This run uses the IHP SG13G2 PDK with a modified .lib file. The gates' delay, capacitance and power values were changed, so the results differ from those of the original IHP SG13G2. The other PDK files (.lef, .gds, wire RC) are unchanged.

## src/rtl/data_mem_arbiter.sv

```systemverilog
// Data RAM arbiter: round-robin between CPU and host loader ports,
// one access at a time, with an optional host-exclusive lock.
//
// Ports:
//   clk, rst         clock, asynchronous active-high reset
//   cpu_*            CPU request/grant/read-data port
//   host_*           host/UART loader port, same shape as cpu_*
//   host_lock        host exclusive ownership, blocks new CPU grants
//   ram_we/addr/     single-port synchronous RAM interface
//   wdata/rdata      (read data valid one cycle after the address)
//   conflict_clr     synchronous clear of conflict_cnt
//   conflict_cnt     saturating count of IDLE cycles with both requests
//   busy             high whenever an access is in flight
module data_mem_arbiter #(
    parameter int DATA_AW = 14,
    parameter int DW      = 24
) (
    input  logic               clk,
    input  logic               rst,

    input  logic               cpu_req,
    input  logic               cpu_we,
    input  logic [DATA_AW-1:0] cpu_addr,
    input  logic [DW-1:0]      cpu_wdata,
    output logic               cpu_gnt,
    output logic               cpu_rvalid,
    output logic [DW-1:0]      cpu_rdata,

    input  logic               host_req,
    input  logic               host_we,
    input  logic [DATA_AW-1:0] host_addr,
    input  logic [DW-1:0]      host_wdata,
    output logic               host_gnt,
    output logic               host_rvalid,
    output logic [DW-1:0]      host_rdata,

    input  logic               host_lock,

    output logic               ram_we,
    output logic [DATA_AW-1:0] ram_addr,
    output logic [DW-1:0]      ram_wdata,
    input  logic [DW-1:0]      ram_rdata,

    input  logic               conflict_clr,
    output logic [15:0]        conflict_cnt,
    output logic               busy
);

    typedef enum logic [2:0] {
        IDLE,
        ACC_CPU,
        ACC_HOST,
        RD_CPU,
        RD_HOST
    } state_t;

    state_t        state_q;
    state_t        state_d;
    logic          last_host_q;
    logic [DW-1:0] cpu_rdata_q;
    logic [DW-1:0] host_rdata_q;
    logic [15:0]   conflict_q;
    logic [15:0]   conflict_d;

    logic cpu_elig;
    logic both_elig;
    logic idle_conflict;

    assign cpu_elig      = cpu_req & ~host_lock;
    assign both_elig     = cpu_elig & host_req;
    assign idle_conflict = (state_q == IDLE) & cpu_req & host_req;

    always_ff @(posedge clk or posedge rst) begin
        if (rst) begin
            state_q      <= IDLE;
            last_host_q  <= 1'b1;
            cpu_rdata_q  <= '0;
            host_rdata_q <= '0;
            conflict_q   <= '0;
        end else begin
            state_q    <= state_d;
            // Written every cycle so the counter always tracks conflict_d.
            conflict_q <= conflict_d;
            if (state_q == ACC_CPU) begin
                last_host_q <= 1'b0;
            end
            if (state_q == ACC_HOST) begin
                last_host_q <= 1'b1;
            end
            if (state_q == RD_CPU) begin
                cpu_rdata_q <= ram_rdata;
            end
            if (state_q == RD_HOST) begin
                host_rdata_q <= ram_rdata;
            end
        end
    end

    // Arbitration terms are mutually exclusive; a locked host request
    // falls into the host-only term because the CPU is not eligible.
    always_comb begin
        state_d = state_q;
        unique case (state_q)
            IDLE: begin
                unique case (1'b1)
                    both_elig: begin
                        state_d = last_host_q ? ACC_CPU : ACC_HOST;
                    end
                    cpu_elig & ~host_req: begin
                        state_d = ACC_CPU;
                    end
                    host_req & ~cpu_elig: begin
                        state_d = ACC_HOST;
                    end
                    default: begin
                        state_d = IDLE;
                    end
                endcase
            end
            ACC_CPU: begin
                state_d = cpu_we ? IDLE : RD_CPU;
            end
            ACC_HOST: begin
                state_d = host_we ? IDLE : RD_HOST;
            end
            RD_CPU: begin
                state_d = IDLE;
            end
            RD_HOST: begin
                state_d = IDLE;
            end
            default: begin
                state_d = IDLE;
            end
        endcase
    end

    always_comb begin
        cpu_gnt     = 1'b0;
        host_gnt    = 1'b0;
        cpu_rvalid  = 1'b0;
        host_rvalid = 1'b0;
        ram_we      = 1'b0;
        ram_addr    = '0;
        ram_wdata   = '0;
        cpu_rdata   = cpu_rdata_q;
        host_rdata  = host_rdata_q;
        unique case (state_q)
            ACC_CPU: begin
                cpu_gnt   = 1'b1;
                ram_we    = cpu_we;
                ram_addr  = cpu_addr;
                ram_wdata = cpu_wdata;
            end
            ACC_HOST: begin
                host_gnt  = 1'b1;
                ram_we    = host_we;
                ram_addr  = host_addr;
                ram_wdata = host_wdata;
            end
            RD_CPU: begin
                cpu_rvalid = 1'b1;
                cpu_rdata  = ram_rdata;
            end
            RD_HOST: begin
                host_rvalid = 1'b1;
                host_rdata  = ram_rdata;
            end
            default: begin
            end
        endcase
    end

    always_comb begin
        conflict_d = conflict_q;
        if (conflict_clr) begin
            conflict_d = '0;
        end else if (idle_conflict && (conflict_q != 16'hFFFF)) begin
            conflict_d = conflict_q + 16'd1;
        end
    end

    assign conflict_cnt = conflict_q;
    assign busy         = (state_q != IDLE);

endmodule

```

## config.mk

```make
export PLATFORM = ihp-sg13g2
export DESIGN_NAME = data_mem_arbiter
export DESIGN_NICKNAME = d
export VERILOG_FILES = /design/src/rtl/data_mem_arbiter.sv
export SDC_FILE = /design/constraint.sdc
export NUM_CORES = 1
export LEC_CHECK = 0
export ABC_AREA = 0
export BUFFER_PORTS_ARGS = -buffer_cell sg13g2_buf_2
export CAP_MARGIN = 20
export CORE_AREA = 30 30 162 165
export CTS_CLUSTER_DIAMETER = 30
export DETAILED_ROUTE_END_ITERATION = 12
export DIE_AREA = 0 0 192 195
export GPL_TIMING_DRIVEN = 1
export LIB_FILES = /design/modified/sg13g2_stdcell_typ_1p20V_25C.lib
export PLACE_DENSITY = 0.64
export SYNTH_ARGS = -nofsm -noshare
export SYNTH_HDL_FRONTEND = slang
export SYNTH_SLANG_ARGS = --single-unit
```

## constraint.sdc

```tcl
create_clock -name clk -period 1.55 [get_ports clk]
set_input_delay 0.31 -clock clk [delete_from_list [all_inputs] [get_ports clk]]
set_output_delay 0.31 -clock clk [all_outputs]
set_load 0.05 [all_outputs]
```

## ihp-sg13g2_excerpts/config.mk

```make
# Some lines of ihp-sg13g2/config.mk
# A value set with ?= is a default, which the design's own settings replace.
export DONT_USE_CELLS += \
sg13g2_lgcp_1 \
sg13g2_sighold \
sg13g2_slgcp_1 \
sg13g2_dfrbp_2
export IO_PLACER_V ?= Metal2
export IO_PLACER_H ?= Metal3
export MIN_ROUTING_LAYER    ?= Metal2
export MAX_ROUTING_LAYER    ?= Metal5
```

## ihp-sg13g2_excerpts/tech.lef

```lef
# Some lines of ihp-sg13g2/lef/sg13g2_tech.lef
LAYER Metal1
  TYPE ROUTING ;
  DIRECTION HORIZONTAL ;
  PITCH 0.42 ;
  WIDTH 0.16 ;
END Metal1
LAYER Metal2
  TYPE ROUTING ;
  DIRECTION VERTICAL ;
  PITCH 0.48 ;
  WIDTH 0.20 ;
END Metal2
LAYER Metal3
  TYPE ROUTING ;
  DIRECTION HORIZONTAL ;
  PITCH 0.42 ;
  WIDTH 0.20 ;
END Metal3
LAYER Metal4
  TYPE ROUTING ;
  DIRECTION VERTICAL ;
  PITCH 0.48 ;
  WIDTH 0.20 ;
END Metal4
LAYER Metal5
  TYPE ROUTING ;
  DIRECTION HORIZONTAL ;
  PITCH 0.42 ;
  WIDTH 0.20 ;
END Metal5
# Some lines of ihp-sg13g2/lef/sg13g2_stdcell.lef
SITE CoreSite
  CLASS CORE ;
  SIZE 0.48 BY 3.78 ;
END CoreSite
```

## ihp-sg13g2_excerpts/setRC.tcl

```tcl
# Some lines of ihp-sg13g2/setRC.tcl
# kohm/um and pF/um, for estimates until the routed wires are extracted.
set_layer_rc -layer Metal2 -resistance 2.53519E-03 -capacitance 1.69121E-04
set_layer_rc -layer Metal3 -resistance 1.54329E-03 -capacitance 1.82832E-04
set_layer_rc -layer Metal4 -resistance 6.31424E-04 -capacitance 1.66454E-04
set_layer_rc -layer Metal5 -resistance 6.84051E-04 -capacitance 8.57431E-05
set_wire_rc -signal -resistance 2.07259E-03 -capacitance 1.73072E-04
set_wire_rc -clock -resistance 2.48603E-03 -capacitance 1.44812E-04
```

## ihp-sg13g2_excerpts/modified/cells.lib

```liberty
/* modified .lib: these are not the original PDK's values */
/* Excerpt of the modified library that the flow read. It holds, for a selection of cell families,
   the type with the most instances after synthesis of run 1. Some cells of the worst setup path
   after synthesis of run 1 are included. Delay tables are given for some arcs of that path, cut to
   the rows and columns near its slews and loads. Of an arc's conditions, only those that set its
   delay on the path are kept. Further tables are examples, with their first few index points only.
   Other cells, attributes and tables are omitted. */
/* /design/modified/sg13g2_stdcell_typ_1p20V_25C.lib (modified) */
library (sg13g2_stdcell_typ_1p20V_25C) {
  delay_model : table_lookup;
  capacitive_load_unit (1,pf);
  leakage_power_unit : "1pW";
  time_unit : "1ns";
  voltage_unit : "1V";
  nom_voltage : 1.2;
  power_lut_template (POWER_7x7ds1) {
    variable_1 : input_transition_time;
    variable_2 : total_output_net_capacitance;
  }
  lu_table_template (TIMING_DELAY_7x7ds1) {
    variable_1 : input_net_transition;
    variable_2 : total_output_net_capacitance;
  }
  power_lut_template (passive_POWER_7x1ds1) {
    variable_1 : input_transition_time;
  }
  cell (sg13g2_a22oi_1) {
    area : 10.8486;
    cell_leakage_power : 191.634;
    pin (Y) {
      direction : "output";
      function : "!((A1*A2)+(B1*B2))";
      max_capacitance : 0.3;
      timing () {
        related_pin : "A1";
        timing_sense : negative_unate;
        timing_type : combinational;
        cell_rise (TIMING_DELAY_7x7ds1) {
          index_1 ("0.0186, 0.0966");
          index_2 ("0.001, 0.0234");
          values ( \
            "0.0378527, 0.129885", \
            "0.0574196, 0.153199" \
          );
        }
      }
      internal_power () {
        related_pin : "B2";
        rise_power (POWER_7x7ds1) {
          index_1 ("0.0186, 0.0966");
          index_2 ("0.001, 0.0234, 0.039");
          values ( \
            "0.00321135, 0.00351459, 0.00349995", \
            "0.00288272, 0.00323397, 0.00330895" \
          );
        }
      }
    }
    pin (A1) {
      direction : "input";
      capacitance : 0.00372433;
    }
    pin (A2) {
      direction : "input";
      capacitance : 0.00371483;
    }
    pin (B1) {
      direction : "input";
      capacitance : 0.00364544;
    }
    pin (B2) {
      direction : "input";
      capacitance : 0.00361847;
    }
  }
  cell (sg13g2_and4_1) {
    area : 14.5152;
    cell_leakage_power : 387.368;
    pin (X) {
      direction : "output";
      function : "(A*B*C*D)";
      max_capacitance : 0.3;
      timing () {
        related_pin : "A";
        timing_sense : positive_unate;
        timing_type : combinational;
        cell_rise (TIMING_DELAY_7x7ds1) {
          index_1 ("0.0186, 0.0966, 0.174");
          index_2 ("0.001, 0.0234, 0.039");
          values ( \
            "0.0637185, 0.110124, 0.135642", \
            "0.0805616, 0.127351, 0.152824", \
            "0.094318, 0.141621, 0.167264" \
          );
        }
      }
    }
    pin (A) {
      direction : "input";
      capacitance : 0.00236977;
    }
    pin (B) {
      direction : "input";
      capacitance : 0.00249579;
    }
    pin (C) {
      direction : "input";
      capacitance : 0.00249119;
    }
    pin (D) {
      direction : "input";
      capacitance : 0.00249915;
    }
  }
  cell (sg13g2_buf_1) {
    area : 7.2576;
    cell_leakage_power : 308.888;
    pin (X) {
      direction : "output";
      function : "A";
      max_capacitance : 0.3;
    }
    pin (A) {
      direction : "input";
      capacitance : 0.00298767;
    }
  }
  cell (sg13g2_buf_2) {
    area : 9.072;
    pin (X) {
      direction : "output";
      function : "A";
      max_capacitance : 0.6;
      timing () {
        related_pin : "A";
        timing_sense : positive_unate;
        timing_type : combinational;
        cell_rise (TIMING_DELAY_7x7ds1) {
          index_1 ("0.0186, 0.0966, 0.174, 0.3294");
          index_2 ("0.078, 0.1296, 0.216");
          values ( \
            "0.134274, 0.191115, 0.286229", \
            "0.164668, 0.221469, 0.3164", \
            "0.185028, 0.2419, 0.336864", \
            "0.215503, 0.272044, 0.366758" \
          );
        }
      }
    }
    pin (A) {
      direction : "input";
      capacitance : 0.00345742;
    }
  }
  cell (sg13g2_dfrbpq_1) {
    area : 48.9888;
    cell_leakage_power : 750.459;
    pin (Q) {
      direction : "output";
      function : "IQ";
      max_capacitance : 0.3;
      timing () {
        related_pin : "CLK";
        timing_sense : non_unate;
        timing_type : rising_edge;
        cell_rise (TIMING_DELAY_7x7ds1) {
          index_1 ("0.0186, 0.0966");
          index_2 ("0.001, 0.0234");
          values ( \
            "0.078156, 0.110778", \
            "0.0969415, 0.129851" \
          );
        }
      }
    }
    pin (CLK) {
      direction : "input";
      capacitance : 0.00321283;
      internal_power () {
        rise_power (passive_POWER_7x1ds1) {
          index_1 ("0.0186, 0.0966");
          values ( \
            "0.00972118, 0.00938124" \
          );
        }
      }
    }
    pin (D) {
      direction : "input";
      capacitance : 0.00164676;
    }
    pin (RESET_B) {
      direction : "input";
      capacitance : 0.00590053;
    }
    ff (IQ,IQN) {
      clear : "RESET_B'";
      clocked_on : "CLK";
      next_state : "D";
    }
  }
  cell (sg13g2_inv_1) {
    area : 5.4432;
    cell_leakage_power : 132.937;
    pin (Y) {
      direction : "output";
      function : "!(A)";
      max_capacitance : 0.3;
      timing () {
        related_pin : "A";
        timing_sense : negative_unate;
        timing_type : combinational;
        cell_fall (TIMING_DELAY_7x7ds1) {
          index_1 ("0.0186, 0.0966");
          index_2 ("0.001, 0.0234, 0.039");
          values ( \
            "0.0163047, 0.0591615, 0.0874186", \
            "0.032541, 0.096637, 0.127495" \
          );
        }
      }
    }
    pin (A) {
      direction : "input";
      capacitance : 0.00344094;
    }
  }
  cell (sg13g2_mux2_1) {
    area : 18.144;
    cell_leakage_power : 453.264;
    pin (X) {
      direction : "output";
      function : "(!S*A0)+(S*A1)";
      max_capacitance : 0.3;
      timing () {
        related_pin : "S";
        timing_sense : negative_unate;
        timing_type : combinational;
        when : "(A0 * !A1)";
        cell_fall (TIMING_DELAY_7x7ds1) {
          index_1 ("0.0966, 0.174");
          index_2 ("0.0234, 0.039, 0.0648, 0.108");
          values ( \
            "0.207057, 0.238594, 0.289268, 0.373159", \
            "0.225463, 0.257129, 0.307769, 0.391686" \
          );
        }
      }
      internal_power () {
        related_pin : "S";
        rise_power (POWER_7x7ds1) {
          index_1 ("0.0186, 0.0966, 0.174");
          index_2 ("0.001, 0.0234, 0.039");
          values ( \
            "0.0056276, 0.00586357, 0.00588062", \
            "0.00557097, 0.00579497, 0.00583118", \
            "0.00555162, 0.00573173, 0.00576992" \
          );
        }
      }
    }
    pin (A0) {
      direction : "input";
      capacitance : 0.00328105;
    }
    pin (A1) {
      direction : "input";
      capacitance : 0.00340384;
    }
    pin (S) {
      direction : "input";
      capacitance : 0.00595937;
    }
  }
  cell (sg13g2_nand2_1) {
    area : 7.2576;
    cell_leakage_power : 147.055;
    pin (Y) {
      direction : "output";
      function : "!(A*B)";
      max_capacitance : 0.3;
      timing () {
        related_pin : "A";
        timing_sense : negative_unate;
        timing_type : combinational;
        cell_rise (TIMING_DELAY_7x7ds1) {
          index_1 ("0.0186, 0.0966, 0.174");
          index_2 ("0.001, 0.0234, 0.039");
          values ( \
            "0.0186288, 0.0712254, 0.106679", \
            "0.0358386, 0.106201, 0.142919", \
            "0.044427, 0.133913, 0.175016" \
          );
        }
      }
    }
    pin (A) {
      direction : "input";
      capacitance : 0.00305909;
    }
    pin (B) {
      direction : "input";
      capacitance : 0.00315681;
    }
  }
  cell (sg13g2_nor3_1) {
    area : 9.072;
    cell_leakage_power : 141.675;
    pin (Y) {
      direction : "output";
      function : "!(A+B+C)";
      max_capacitance : 0.3;
      timing () {
        related_pin : "B";
        timing_sense : negative_unate;
        timing_type : combinational;
        cell_rise (TIMING_DELAY_7x7ds1) {
          index_1 ("0.0186, 0.0966, 0.174");
          index_2 ("0.001, 0.0234");
          values ( \
            "0.0363777, 0.137784", \
            "0.0492063, 0.152436", \
            "0.0573357, 0.165818" \
          );
        }
      }
    }
    pin (A) {
      direction : "input";
      capacitance : 0.00334219;
    }
    pin (B) {
      direction : "input";
      capacitance : 0.00335471;
    }
    pin (C) {
      direction : "input";
      capacitance : 0.00321762;
    }
  }
  cell (sg13g2_o21ai_1) {
    area : 9.072;
    cell_leakage_power : 353.326;
    pin (Y) {
      direction : "output";
      function : "!((A1+A2)*B1)";
      max_capacitance : 0.3;
      timing () {
        related_pin : "A1";
        timing_sense : negative_unate;
        timing_type : combinational;
        cell_rise (TIMING_DELAY_7x7ds1) {
          index_1 ("0.0186, 0.0966, 0.174");
          index_2 ("0.001, 0.0234, 0.039");
          values ( \
            "0.05481, 0.183374, 0.271407", \
            "0.0781856, 0.209946, 0.298211", \
            "0.0933849, 0.232687, 0.321275" \
          );
        }
      }
    }
    pin (A1) {
      direction : "input";
      capacitance : 0.00495618;
    }
    pin (A2) {
      direction : "input";
      capacitance : 0.00491068;
    }
    pin (B1) {
      direction : "input";
      capacitance : 0.00471816;
    }
  }
  cell (sg13g2_or4_1) {
    area : 14.5152;
    cell_leakage_power : 269.317;
    pin (X) {
      direction : "output";
      function : "(A+B+C+D)";
      max_capacitance : 0.3;
      timing () {
        related_pin : "A";
        timing_sense : positive_unate;
        timing_type : combinational;
        cell_rise (TIMING_DELAY_7x7ds1) {
          index_1 ("0.0186, 0.0966");
          index_2 ("0.001, 0.0234, 0.039");
          values ( \
            "0.0466095, 0.0946618, 0.125149", \
            "0.0763347, 0.124281, 0.154779" \
          );
        }
      }
    }
    pin (A) {
      direction : "input";
      capacitance : 0.00292427;
    }
    pin (B) {
      direction : "input";
      capacitance : 0.00282178;
    }
    pin (C) {
      direction : "input";
      capacitance : 0.00278476;
    }
    pin (D) {
      direction : "input";
      capacitance : 0.00269199;
    }
  }
}
```

The following results are with the modified .lib, not the original.
After elaboration in Yosys (flattened, before gate mapping)
Index checks and enable logic that the tools add are counted.
{"block": "classes", "addsub": 1, "n_eq_ne": 5, "n_mux": 18, "bitwise": 9, "n_reduce_logical": 5}
{"operator": "two-way mux 24 bit", "count": 2}
{"operator": "one-hot mux 24 bit (2 select lines)", "count": 1}
{"operator": "two-way mux 16 bit", "count": 2}
{"operator": "one-hot mux 14 bit (2 select lines)", "count": 1}
{"operator": "adder 16 x 1 -> 16 bit (second input constant)", "count": 1}
{"operator": "!= test 16 bit (second input constant)", "count": 1}
{"operator": "one-hot mux 3 bit (3 select lines)", "count": 1}
{"operator": "AND 1 bit", "count": 6}
{"operator": "== test 3 x 2 -> 1 bit (second input constant)", "count": 2}
{"operator": "two-way mux 1 bit", "count": 6}
{"operator": "one-hot mux 2 bit (3 select lines)", "count": 1}
{"operator": "two-way mux 2 bit", "count": 2}
{"operator": "nonzero test 2 bit", "count": 2}
{"operator": "== test 3 x 1 -> 1 bit (second input constant)", "count": 1}
{"operator": "== test 3 bit (second input constant)", "count": 1}
{"operator": "zero test 3 bit", "count": 1}
{"operator": "two-way mux 3 bit", "count": 1}
{"operator": "NOT 1 bit", "count": 3}
{"operator": "nonzero test 3 bit", "count": 1}
{"operator": "one-hot mux 1 bit (2 select lines)", "count": 1}
{"operator": "logical AND 1 bit", "count": 1}
{"block": "totals", "reg_bits": 68}

Depth between registers and ports, before layout
Gate-level depths: netlist of run 1.
{"block": "logic_depth", "depth_word": 6, "ltp_mapped": 6, "depth_no_buf": 5}

Worst setup path before layout of run 1
OpenSTA, ideal clock, no wires.
{"block": "synth_timing", "kind": "reg-to-output", "start": "reg state_q[2]", "end": "out host_rdata[14]", "t_arrival_ns": 0.779, "slack_ns": 0.461, "stages_incl_launch_ff": 6, "n_path_buf": 2, "path_cell_list": "dfrbpq_1 -> inv_1 -> nor3_1 -> buf_1 -> buf_2 -> mux2_1"}
{"block": "synth_between", "elab_chain_len": 2}
{"element": "from (decl)", "line": "57", "source": "state_t state_q;"}
{"element": "from (signal assigned)", "line": "81", "source": "state_q <= state_d;"}
{"element": "== test 3 bit", "line": "148", "source": "unique case (state_q)"}
{"element": "two-way mux 24 bit", "line": "148"}
{"element": "to (decl)", "line": "35", "source": "output logic [DW-1:0] host_rdata,"}
Every way passes these cells.

Final worst setup path of run 1
{"block": "layout_timing", "start": "reg state_q[1]", "end": "out ram_wdata[20]"}
{"block": "layout_between", "elab_chain_len": 2, "elab_cells_between_ends": 3, "cone_classes": "2 x eq/ne; 1 x mux"}
{"element": "== test 3 x 2 -> 1 bit / == test 3 x 1 -> 1 bit (equally long branches)", "line": "148"}
{"element": "one-hot mux 24 bit (2 select lines) (*)", "line": "148"}
{"element": "to (decl)", "line": "41", "source": "output logic [DW-1:0] ram_wdata,"}
Mark *: on every way between the ends. The rest lies on a longest branch, timed or not.

Cells and area after synthesis of run 1, for the excerpt's cell types
{"cell_type": "dfrbpq_1", "count": 68, "total_area_um2": 3331.2}
{"cell_type": "mux2_1", "count": 51, "total_area_um2": 925.3}
{"cell_type": "inv_1", "count": 49, "total_area_um2": 266.7}
{"cell_type": "a22oi_1", "count": 39, "total_area_um2": 423.1}
{"cell_type": "buf_1", "count": 12, "total_area_um2": 87.1}
{"cell_type": "nor3_1", "count": 11, "total_area_um2": 99.8}
{"cell_type": "nand2_1", "count": 10, "total_area_um2": 72.6}
{"cell_type": "o21ai_1", "count": 7, "total_area_um2": 63.5}
{"cell_type": "buf_2", "count": 5, "total_area_um2": 45.4}
{"cell_type": "and4_1", "count": 1, "total_area_um2": 14.5}
{"cell_type": "or4_1", "count": 1, "total_area_um2": 14.5}
{"cell_type": "types not in the excerpt (17)", "count": 61, "total_area_um2": 626.0}
{"cell_type": "total", "count": 315, "total_area_um2": 5969.7}

Worst setup path after synthesis of run 1, arc by arc
OpenSTA, ideal clock, no wires.
{"block": "synth_path_start", "kind": "reg-to-output", "launch_clock_arrival_ns": 0.0000}
{"cell_type": "dfrbpq_1", "pins": "CLK to Q", "edges": "rise to rise", "input_slew_ns": 0.0000, "output_load_pF": 0.0165, "cell_delay_ns": 0.0962}
{"cell_type": "inv_1", "pins": "A to Y", "edges": "rise to fall", "input_slew_ns": 0.0384, "output_load_pF": 0.0034, "cell_delay_ns": 0.0255}
{"cell_type": "nor3_1", "pins": "B to Y", "edges": "fall to rise", "input_slew_ns": 0.0172, "output_load_pF": 0.0030, "cell_delay_ns": 0.0453}
{"cell_type": "buf_1", "pins": "A to X", "edges": "rise to rise", "input_slew_ns": 0.0406, "output_load_pF": 0.0371, "cell_delay_ns": 0.1289}
{"cell_type": "buf_2", "pins": "A to X", "edges": "rise to rise", "input_slew_ns": 0.1256, "output_load_pF": 0.1041, "cell_delay_ns": 0.2011}
{"cell_type": "mux2_1", "pins": "S to X", "edges": "rise to fall", "input_slew_ns": 0.1739, "output_load_pF": 0.0517, "cell_delay_ns": 0.2820}
{"block": "synth_path_end", "t_arrival_ns": 0.7790, "t_required_ns": 1.2400, "slack_ns": 0.4610}

The following results are with the modified .lib, not the original.
==> reports/results.ini, run 1 <==
[placed_design]
preCtsSetupSlack_ns = 0.356
place_congestion = 0.578
dp_hpwl_um = 16700
io_buffers = 215
dpl_cell_area_um2 = 8100

[setup_path]
endpoint_kind = primary output
crit_arrival_ns = 1.11
crit_path_start_kind = register
cp.required_ns = 1.24
r2r_setup_slack_ns = 0.67
path_max_fanout = 8
r2r_start = conflict_cnt[3]
startpoint = state_q[1]
path_class = register to primary output

[cts]
numCtsBuffers = 17
clock_sinks = 68
path_clk_slew_ns = 0.03
h-tree-depth = 4
clockBufferDepth = 2
cts_root_buf = buf_4
ctsHoldBuffers = 0
clk_latency_ns = 0.29
cts_tree = built

[timing]
worstMarginPinSlew_ns = 0.268
max_freq_mhz = 703
skew_ns = 0.00525
finalCriticalPeriod_ns = 1.42
timing.final.crit_share_pct = 91.7
setup_viol = 0
fin_tns_setup_ns = 0
rsz0062_at_grt = no
maxSlewViolCount = 0
final_hold_viol_count = 0
drv_fanout = 1
fin_ws_ns = 0.128
slew_headroom_pct = 89.3

[synthesis]
syn_nets = 423
synth_cell_types = 28
postSynthAreaPerCell_um2 = 19.0
synth_cells = 315
syn-cell-area_um2 = 5970
synth_area_leader_cell = dfrbpq_1
seq_area_frac_synth_pct = 55.8
yosys_register_bits = 68
synth_area_leaders = dfrbpq_1, mux2_1, a22oi_1
yosysWarnings = 1
synth_top_area_share_pct = 55.8

[routing]
drc = 0
viasPerCell = 5.61
via_count = 3253
routed_wl_um = 19600
ant_nets = 0
post_drt_wl_per_cell_um = 33.7
dr.pass1.iters = 4
drt_iter0_markers = 198

[status]
violations = fanout limit
outcome = finished with violations

[grt]
grt_pass1_vias = 3425
grt_max_degree = 17
overflow = 0
grt_antenna_before_repair = 0
track_usage_pct = 6.87
grt_pass1_wl_um = 27600

[power]
p_leak_nw = 1040
ir_drop_v = 0.00813
power.density_nw_per_um2 = 1030

[run]
maxCapViolations = 0

[floorplanning]
fp-row-count = 35
fp.dieW_um = 192
dieArea_um2 = 37400
fp.dieH_um = 195
n_tap_cell = 0
core_area_um2 = 17400
initial_utilization_pct = 34.3
io-pin-count = 216

[cells_and_area]
stdcell_area_um2 = 8560
n_antenna_cell = 0
drive_above_1_share_pct = 43.1
area_growth_pct = 43.4
layout.nets = 678
fillerInstances = 1005

[hold_path]
min_from = host_we
hold_path.class = input pin to register

[worst max-delay path: stages (launching register included)]
cell      delay, ns
dfrbpq_1       0.10
nor2_1         0.03
nand2_1        0.11
inv_2          0.11
buf_2          0.11
buf_1          0.14
a22oi_1        0.07
inv_1          0.03
buf_2          0.11
[what timing repair did]
| item | 4_1_cts | 5_1_grt |
|---|---|---|
| setup buffers | 0 | 0 |
| endpoints found under the setup margin | 0 | 8 |
| gates resized for setup | 0 | 2 |
| endpoints found under the hold margin | 0 | 0 |
[power by group]
group,total (mW),switching [mW],internal [mW]
combinational,4.36,3.13,1.23
clock,1.45,0.599,0.848
sequential,3.04,0.141,2.90
total,8.84,3.87,4.98
[placed cells by master, fill, tap and decap left out, types with 10 or more instances in the layout]
| cell type | count |
|---|---|
| buf_1 | 29 |
| a22oi_1 | 39 |
| mux2_1 | 51 |
| dfrbpq_1 | 68 |
| a21oi_1 | 13 |
| buf_8 | 17 |
| nand2_1 | 10 |
| nor2_1 | 10 |
| inv_1 | 60 |
| nor3_1 | 11 |
| buf_2 | 222 |
[synthesized netlist by cell type]
cell	number
dfrbpq_1	68
and2_1	1
nor2b_1	9
o21ai_1	7
nor2_1	10
or4_1	1
and4_1	1
nor3_2	2
inv_2	1
a221oi_1	2
nand2_1	10
a22oi_1	39
nand4_1	3
nor4_1	4
mux2_1	51
buf_1	12
nand3_1	6
buf_2	5
or3_1	1
or2_1	1
buf_4	1
nor4_2	3
inv_1	49
a21o_1	1
a21oi_1	13
nor3_1	11
nand2b_1	2
nand3b_1	1
[final timing paths]
| kind | cells after the start | end |
|---|---|---|
| max | 8 | ram_wdata[20] |
| min | 2 | state_q[2] |
| max reg2reg | 5 | conflict_cnt[12] |
| min reg2reg | 2 | conflict_cnt[2] |
| max in group asynchronous | 4 | host_rdata_q[4] |
| min in group asynchronous | 2 | cpu_rdata_q[13] |
[registers in the layout (all words and copies together), names as in the netlist]
name and cells:
state_q 3, cpu_rdata_q 24, conflict_cnt 16, last_host_q 1, host_rdata_q 24
[metal layers]
layer | GRT usage (%) | wire length (um) | vias up
Metal1 | - | - | 1675
Metal2 | 18.0 | 11100 | 1518
Metal3 | 10.2 | 8030 | 60
Metal4 | 0 | 468 | 0
Metal5 | 0 | 0 | -
[area by class of cell]
cell class	instances	area, um2	area share [%]
sequential	68	3330	38.9
clock inverter	12	65.3	0.763
clock buffer	17	392	4.58
multi-input combinational	179	2220	26.0
timing repair buffer	254	2280	26.6
inverter	50	276	3.22
[cells by family after synthesis]
kind of cell    share of synthesized area [%]
simple gates                             10.8
flops                                    55.8
mux                                      15.5
buf+inv                                  7.05
compound gates                           10.8
[through the flow]
stage / power, mW / std cells / hold slack, ns / util (%)
2_1_floorplan: 5.93 / 315 / 0.178 / -
3_3_place_gp: 7.42 / 551 / 0.151 / 46.6
3_5_place_dp: 7.46 / 551 / 0.149 / 46.6
4_1_cts: 8.94 / 580 / 0.0919 / 49.2
5_1_grt: 9.24 / 580 / 0.0862 / 49.2
6_report: 8.84 / 580 / 0.104 / 49.2
No activity file was read; power rests on OpenSTA's default activity.
==> run 2, diff against run 1 <==
--- a/config.mk
+++ b/config.mk
@@ -14,6 +14,7 @@
 export DIE_AREA = 0 0 192 195
 export GPL_TIMING_DRIVEN = 1
 export LIB_FILES = /design/modified/sg13g2_stdcell_typ_1p20V_25C.lib
+export MAX_ROUTING_LAYER = Metal4
 export PLACE_DENSITY = 0.64
 export SYNTH_ARGS = -nofsm -noshare
 export SYNTH_HDL_FRONTEND = slang
The following results are with the modified .lib, not the original.
==> reports/results.ini, run 2 (synthesis gave the netlist of run 1 again) <==
[power]
pwr-share-clk_pct = 16.4  ; about the same
p_leak_nw = 1040  ; unchanged
switchingPower_mw = 3.87  ; about the same
p_sw_share_pct = 43.8  ; was 43.7%
internal_power_mw = 4.98  ; about the same
power_frac_comb_pct = 49.3  ; about the same
seq_power_share_pct = 34.3  ; was 34.4%
ir_drop_v = 0.00815  ; was 0.00813 V
power.density_nw_per_um2 = 1030  ; about the same

[floorplanning]
dieArea_um2 = 37400  ; unchanged
fp.dieW_um = 192  ; unchanged
fp-row-count = 35  ; unchanged
initial_utilization_pct = 34.3  ; unchanged
n_tap_cell = 0  ; unchanged
fp.dieH_um = 195  ; unchanged
io-pin-count = 216  ; unchanged
core_area_um2 = 17400  ; unchanged

[grt]
grt_max_degree = 17  ; unchanged
grt_pass1_vias = 3449  ; was 3,425
grt_antenna_before_repair = 0  ; unchanged
grt_pass1_wl_um = 27600  ; about the same
overflow = 0  ; unchanged
track_usage_pct = 9.47  ; was 6.87%

[cells_and_area]
n_antenna_cell = 0  ; unchanged
instances_no_fill = 580  ; unchanged
multi_input_area_um2 = 2220  ; unchanged
layout_common_cells = buf_2, dfrbpq_1, inv_1  ; unchanged
area_growth_pct = 43.4  ; unchanged
stdcell_area_um2 = 8560  ; unchanged
seq_area_um2 = 3330  ; unchanged
drive_above_1_share_pct = 43.1  ; unchanged
final_common_cell = buf_2  ; unchanged
layout.nets = 678  ; unchanged
fillerInstances = 1005  ; unchanged
post-route-util_pct = 49.2  ; unchanged

[placed_design]
dp_hpwl_um = 16700  ; unchanged
place_congestion = 0.725  ; was 0.578
dpl.cell_count = 551  ; unchanged
io_buffers = 215  ; unchanged
dpl_cell_area_um2 = 8100  ; unchanged
preCtsSetupSlack_ns = 0.356  ; unchanged

[setup_path]
r2r_start = conflict_cnt[3]  ; unchanged
crit_path_cell_trace = nor2_1 -> nand2_1 -> inv_2 -> buf_2 -> buf_1 -> a22oi_1 -> inv_1 -> buf_2  ; unchanged
r2r-end = conflict_cnt[12]  ; unchanged
crit_arrival_ns = 1.12  ; was 1.11 ns
path_max_fanout = 8  ; unchanged
endpoint_kind = primary output  ; unchanged
path_class = register to primary output  ; unchanged
r2r_setup_slack_ns = 0.67  ; about the same
crit_path_start_kind = register  ; unchanged
critical_path.slowest_cell = buf_1  ; unchanged
startpoint = state_q[1]  ; unchanged
cpMostUsedCell = buf_2  ; unchanged
cpPeakStageDelay_ns = 0.14  ; about the same
cp.required_ns = 1.24  ; about the same
crit_end = ram_addr[5]  ; was ram_wdata[20]
reg2reg_depth = 5  ; unchanged

[cts]
numCtsBuffers = 17  ; unchanged
clock_sinks = 68  ; unchanged
clockBufferDepth = 2  ; unchanged
path_clk_slew_ns = 0.03  ; about the same
clk_latency_ns = 0.29  ; about the same
cts_root_buf = buf_4  ; unchanged
cts_tree = built  ; unchanged
h-tree-depth = 4  ; unchanged
postCtsSetupBuffers = 0  ; unchanged

[timing]
rsz0062_at_grt = no  ; unchanged
setup_viol = 0  ; unchanged
timing.final.crit_share_pct = 92.1  ; was 91.7%
finalCriticalPeriod_ns = 1.43  ; was 1.42 ns
fin_ws_ns = 0.122  ; was 0.128 ns
max_freq_mhz = 700  ; was 703 MHz
skew_ns = 0.00464  ; was 0.00525 ns
worstMarginPinSlew_ns = 0.259  ; was 0.268 ns
fin_tns_setup_ns = 0  ; unchanged
drv_fanout = 1  ; unchanged
maxSlewViolCount = 0  ; unchanged
slew_headroom_pct = 89.7  ; was 89.3%
final_hold_viol_count = 0  ; unchanged

[run]
maxCapViolations = 0  ; unchanged

[routing]
drc = 0  ; unchanged
post_drt_wl_per_cell_um = 33.7  ; about the same
dr.pass1.iters = 4  ; unchanged
viasPerCell = 5.60  ; was 5.61
routed_wl_um = 19600  ; about the same
drt_iter0_markers = 190  ; was 198
ant_nets = 0  ; unchanged
via_count = 3247  ; was 3,253
wl_metal3_um = 8050  ; was 8030 um
wl_metal2_um = 11200  ; was 11,100 um
metal4_length_um = 302  ; was 468 um

[hold_path]
whs_path_depth = 2  ; unchanged
hold_path.class = input pin to register  ; unchanged

[status]
violations = fanout limit  ; unchanged
outcome = finished with violations  ; unchanged

## run 2: cell counts in the layout (fill, tap and decap cells not counted)
No cell type changed its count.
## run 2: worst max-delay path, delay by kind of cell (launching register included)
family	cells	cell delay [ns]
compound gates	1	0.07
buf+inv	5	0.52
flops	1	0.10
simple gates	2	0.14
## run 2: how the worst min path moves through the flow
stage	start	endpoint
floorplan	last_host_q	last_host_q
global placement	conflict_cnt[2]	conflict_cnt[2]
detailed placement	conflict_cnt[2]	conflict_cnt[2]
CTS	host_we	state_q[2]
global route	host_we	state_q[2]
finish	host_we	state_q[2]
## run 2: area by class of cell
cell class              instances  share of cell area, %
inverters                      50                   3.22
clock buffers                  17                   4.58
clock inverters                12                  0.763
repair buffers                254                   26.6
multi-input cells             179                   26.0
flip-flops and latches         68                   38.9
## run 2: what timing repair did
item	CTS	global route
hold buffers	0	0
gates resized for setup	0	2
endpoints found under the setup margin	0	8
## run 2: layer usage
metal,part of all wire [%],global-route usage (%),up-vias
Metal5,0,-,-
Metal3,41,10.3,54
Metal1,-,-,1677
Metal2,57,17.9,1516
Metal4,1.5,0,0
## run 2: through the flow
step | power, mW | hold WS (ns)
after floorplan | 5.93 | 0.178
after global placement | 7.42 | 0.151
after detailed placement | 7.46 | 0.149
after CTS | 8.94 | 0.0919
after global routing | 9.24 | 0.0873
final | 8.85 | 0.105
## run 2: power groups by stage
stage / clock network [mW] / logic (mW) / registers (mW)
3_5_place_dp: 0 / 4.40 / 3.06
3_3_place_gp: 0 / 4.37 / 3.05
5_1_grt: 1.55 / 4.61 / 3.08
2_1_floorplan: 0 / 2.90 / 3.03
4_1_cts: 1.47 / 4.42 / 3.04
6_report: 1.45 / 4.36 / 3.04
==> run 3, diff against run 2 <==
--- a/config.mk
+++ b/config.mk
@@ -13,9 +13,10 @@
 export DETAILED_ROUTE_END_ITERATION = 12
 export DIE_AREA = 0 0 192 195
 export GPL_TIMING_DRIVEN = 1
+export HOLD_SLACK_MARGIN = 0.12
 export LIB_FILES = /design/modified/sg13g2_stdcell_typ_1p20V_25C.lib
 export MAX_ROUTING_LAYER = Metal4
-export PLACE_DENSITY = 0.64
+export PLACE_DENSITY_LB_ADDON = 0.15
 export SYNTH_ARGS = -nofsm -noshare
 export SYNTH_HDL_FRONTEND = slang
 export SYNTH_SLANG_ARGS = --single-unit
==> constraint.sdc (replaced) <==
create_clock -name clk -period 1.55 [get_ports clk]
set_input_delay 0.31 -clock clk [delete_from_list [all_inputs] [get_ports clk]]
set_output_delay 0.31 -clock clk [all_outputs]
set_load 0.005 [all_outputs]
The following results are with the modified .lib, not the original.
==> reports/results.ini, run 3 (synthesis gave the netlist of run 1 again) <==
[cells_and_area]
layout.nets = 675  ; was 678
drive_above_1_share_pct = 42.8  ; was 43.1%
area_growth_pct = 42.8  ; was 43.4%
fillerInstances = 1030  ; was 1,005
n_antenna_cell = 0  ; unchanged
stdcell_area_um2 = 8520  ; was 8560 um2
final_common_cell = buf_2  ; unchanged
layout_common_cells = buf_2, dfrbpq_1, inv_1  ; unchanged

[cts]
clk_latency_ns = 0.29  ; about the same
cts_tree = built  ; unchanged
path_clk_slew_ns = 0.03  ; about the same
clockBufferDepth = 2  ; unchanged
h-tree-depth = 4  ; unchanged
clock_sinks = 68  ; unchanged
numCtsBuffers = 17  ; unchanged
cts_root_buf = buf_4  ; unchanged

[timing]
slew_headroom_pct = 89.7  ; about the same
finalCriticalPeriod_ns = 1.41  ; was 1.43 ns
maxSlewViolCount = 0  ; unchanged
setup_viol = 0  ; unchanged
skew_ns = 0.00337  ; was 0.00464 ns
fin_ws_ns = 0.140  ; was 0.122 ns
drv_fanout = 1  ; unchanged
fin_tns_setup_ns = 0  ; unchanged
rsz0062_at_grt = no  ; unchanged
max_freq_mhz = 709  ; was 700 MHz
worstMarginPinSlew_ns = 0.258  ; was 0.259 ns
final_hold_viol_count = 0  ; unchanged
timing.final.crit_share_pct = 91.0  ; was 92.1%

[setup_path]
cp.required_ns = 1.24  ; about the same
path_max_fanout = 8  ; unchanged
crit_path_start_kind = register  ; unchanged
path_class = register to primary output  ; unchanged
crit_arrival_ns = 1.10  ; was 1.12 ns
r2r_start = conflict_cnt[3]  ; unchanged
endpoint_kind = primary output  ; unchanged
startpoint = state_q[1]  ; unchanged

[grt]
grt_antenna_before_repair = 0  ; unchanged
overflow = 0  ; unchanged
track_usage_pct = 10.0  ; was 9.47%
grt_max_degree = 17  ; unchanged
grt_pass1_vias = 3445  ; was 3,449
grt_pass1_wl_um = 29000  ; was 27,600 um

[power]
power.density_nw_per_um2 = 807  ; was 1030 nW/um2
p_leak_nw = 1030  ; was 1040 nW
ir_drop_v = 0.00888  ; was 0.00815 V

[hold_path]
hold_path.class = input pin to register  ; unchanged
min_from = cpu_we  ; was host_we

[floorplanning]
fp.dieH_um = 195  ; unchanged
core_area_um2 = 17400  ; unchanged
dieArea_um2 = 37400  ; unchanged
io-pin-count = 216  ; unchanged
initial_utilization_pct = 34.3  ; unchanged
fp-row-count = 35  ; unchanged
n_tap_cell = 0  ; unchanged
fp.dieW_um = 192  ; unchanged

[status]
violations = fanout limit  ; unchanged
outcome = finished with violations  ; unchanged

[routing]
post_drt_wl_per_cell_um = 35.6  ; was 33.7 um
routed_wl_um = 20600  ; was 19,600 um
ant_nets = 0  ; unchanged
drt_iter0_markers = 190  ; unchanged
viasPerCell = 5.75  ; was 5.60
dr.pass1.iters = 4  ; unchanged
drc = 0  ; unchanged
via_count = 3315  ; was 3,247

[placed_design]
dp_hpwl_um = 17600  ; was 16,700 um
io_buffers = 215  ; unchanged
preCtsSetupSlack_ns = 0.350  ; was 0.356 ns
place_congestion = 0.799  ; was 0.725
dpl_cell_area_um2 = 8040  ; was 8100 um2

[run]
maxCapViolations = 0  ; unchanged

run 3: cell types whose count changed in the layout (fill, tap and decap cells not counted), sizes merged:
cell / change
buf: -4
dlygate4sd3: +1
run 3: through the flow:
| step | hold slack, ns | util (%) | cells | total power [mW] |
|---|---|---|---|---|
| 2_1_floorplan | 0.142 | - | 315 | 4.03 |
| 3_3_place_gp | 0.153 | 46.2 | 547 | 5.47 |
| 3_5_place_dp | 0.150 | 46.2 | 547 | 5.50 |
| 4_1_cts | 0.140 | 48.9 | 577 | 6.97 |
| 5_1_grt | 0.127 | 49.0 | 577 | 7.26 |
| 6_report | 0.150 | 49.0 | 577 | 6.88 |
run 3: where the power goes:
group,switching [mW],internal [mW]
Sequential,0.139,2.90
Clock,0.580,0.847
Combinational,1.26,1.15
Total,1.98,4.90
run 3: path summary, 6_finish.rpt:
| path | cells past startpoint | to | slack [ns] |
|---|---|---|---|
| hold / removal | 2 | state_q[1] | 0.15 |
| min in group asynchronous | 3 | conflict_cnt[5] | 0.36 |
| max in group asynchronous | 4 | host_rdata_q[14] | 0.95 |
| setup reg to reg | 5 | conflict_cnt[8] | 0.59 |
| setup / recovery | 5 | cpu_rdata[11] | 0.14 |
| hold reg to reg | 2 | conflict_cnt[2] | 0.15 |
run 3: cell type report:
class / instances / area, um2 / share of cell area [%]
Sequential cell: 68 / 3330 / 39.1
Timing Repair Buffer: 251 / 2230 / 26.2
Multi-Input combinational cell: 179 / 2230 / 26.1
Clock buffer: 17 / 392 / 4.60
Inverter: 50 / 276 / 3.24
Clock inverter: 12 / 65.3 / 0.766
run 3: routing by layer:
layer	wire, um	GRT usage (%)
Metal5	0	-
Metal4	301	0.128
Metal3	9520	12.1
Metal2	10700	17.3
run 3: worst max-delay path, cell delays in order, from the launching register on:
cell and delay (ns):
dfrbpq_1 0.11, nor2b_1 0.06, nand2_1 0.19, buf_1 0.22, mux2_1 0.17, buf_2 0.07
run 3: timing repair:
action                     in CTS  in global routing
resized for setup               0                  2
hold buffers                    1                  0
setup endpoints to repair       0                 20
hold endpoints to repair        1                  0
setup buffers                   0                  0
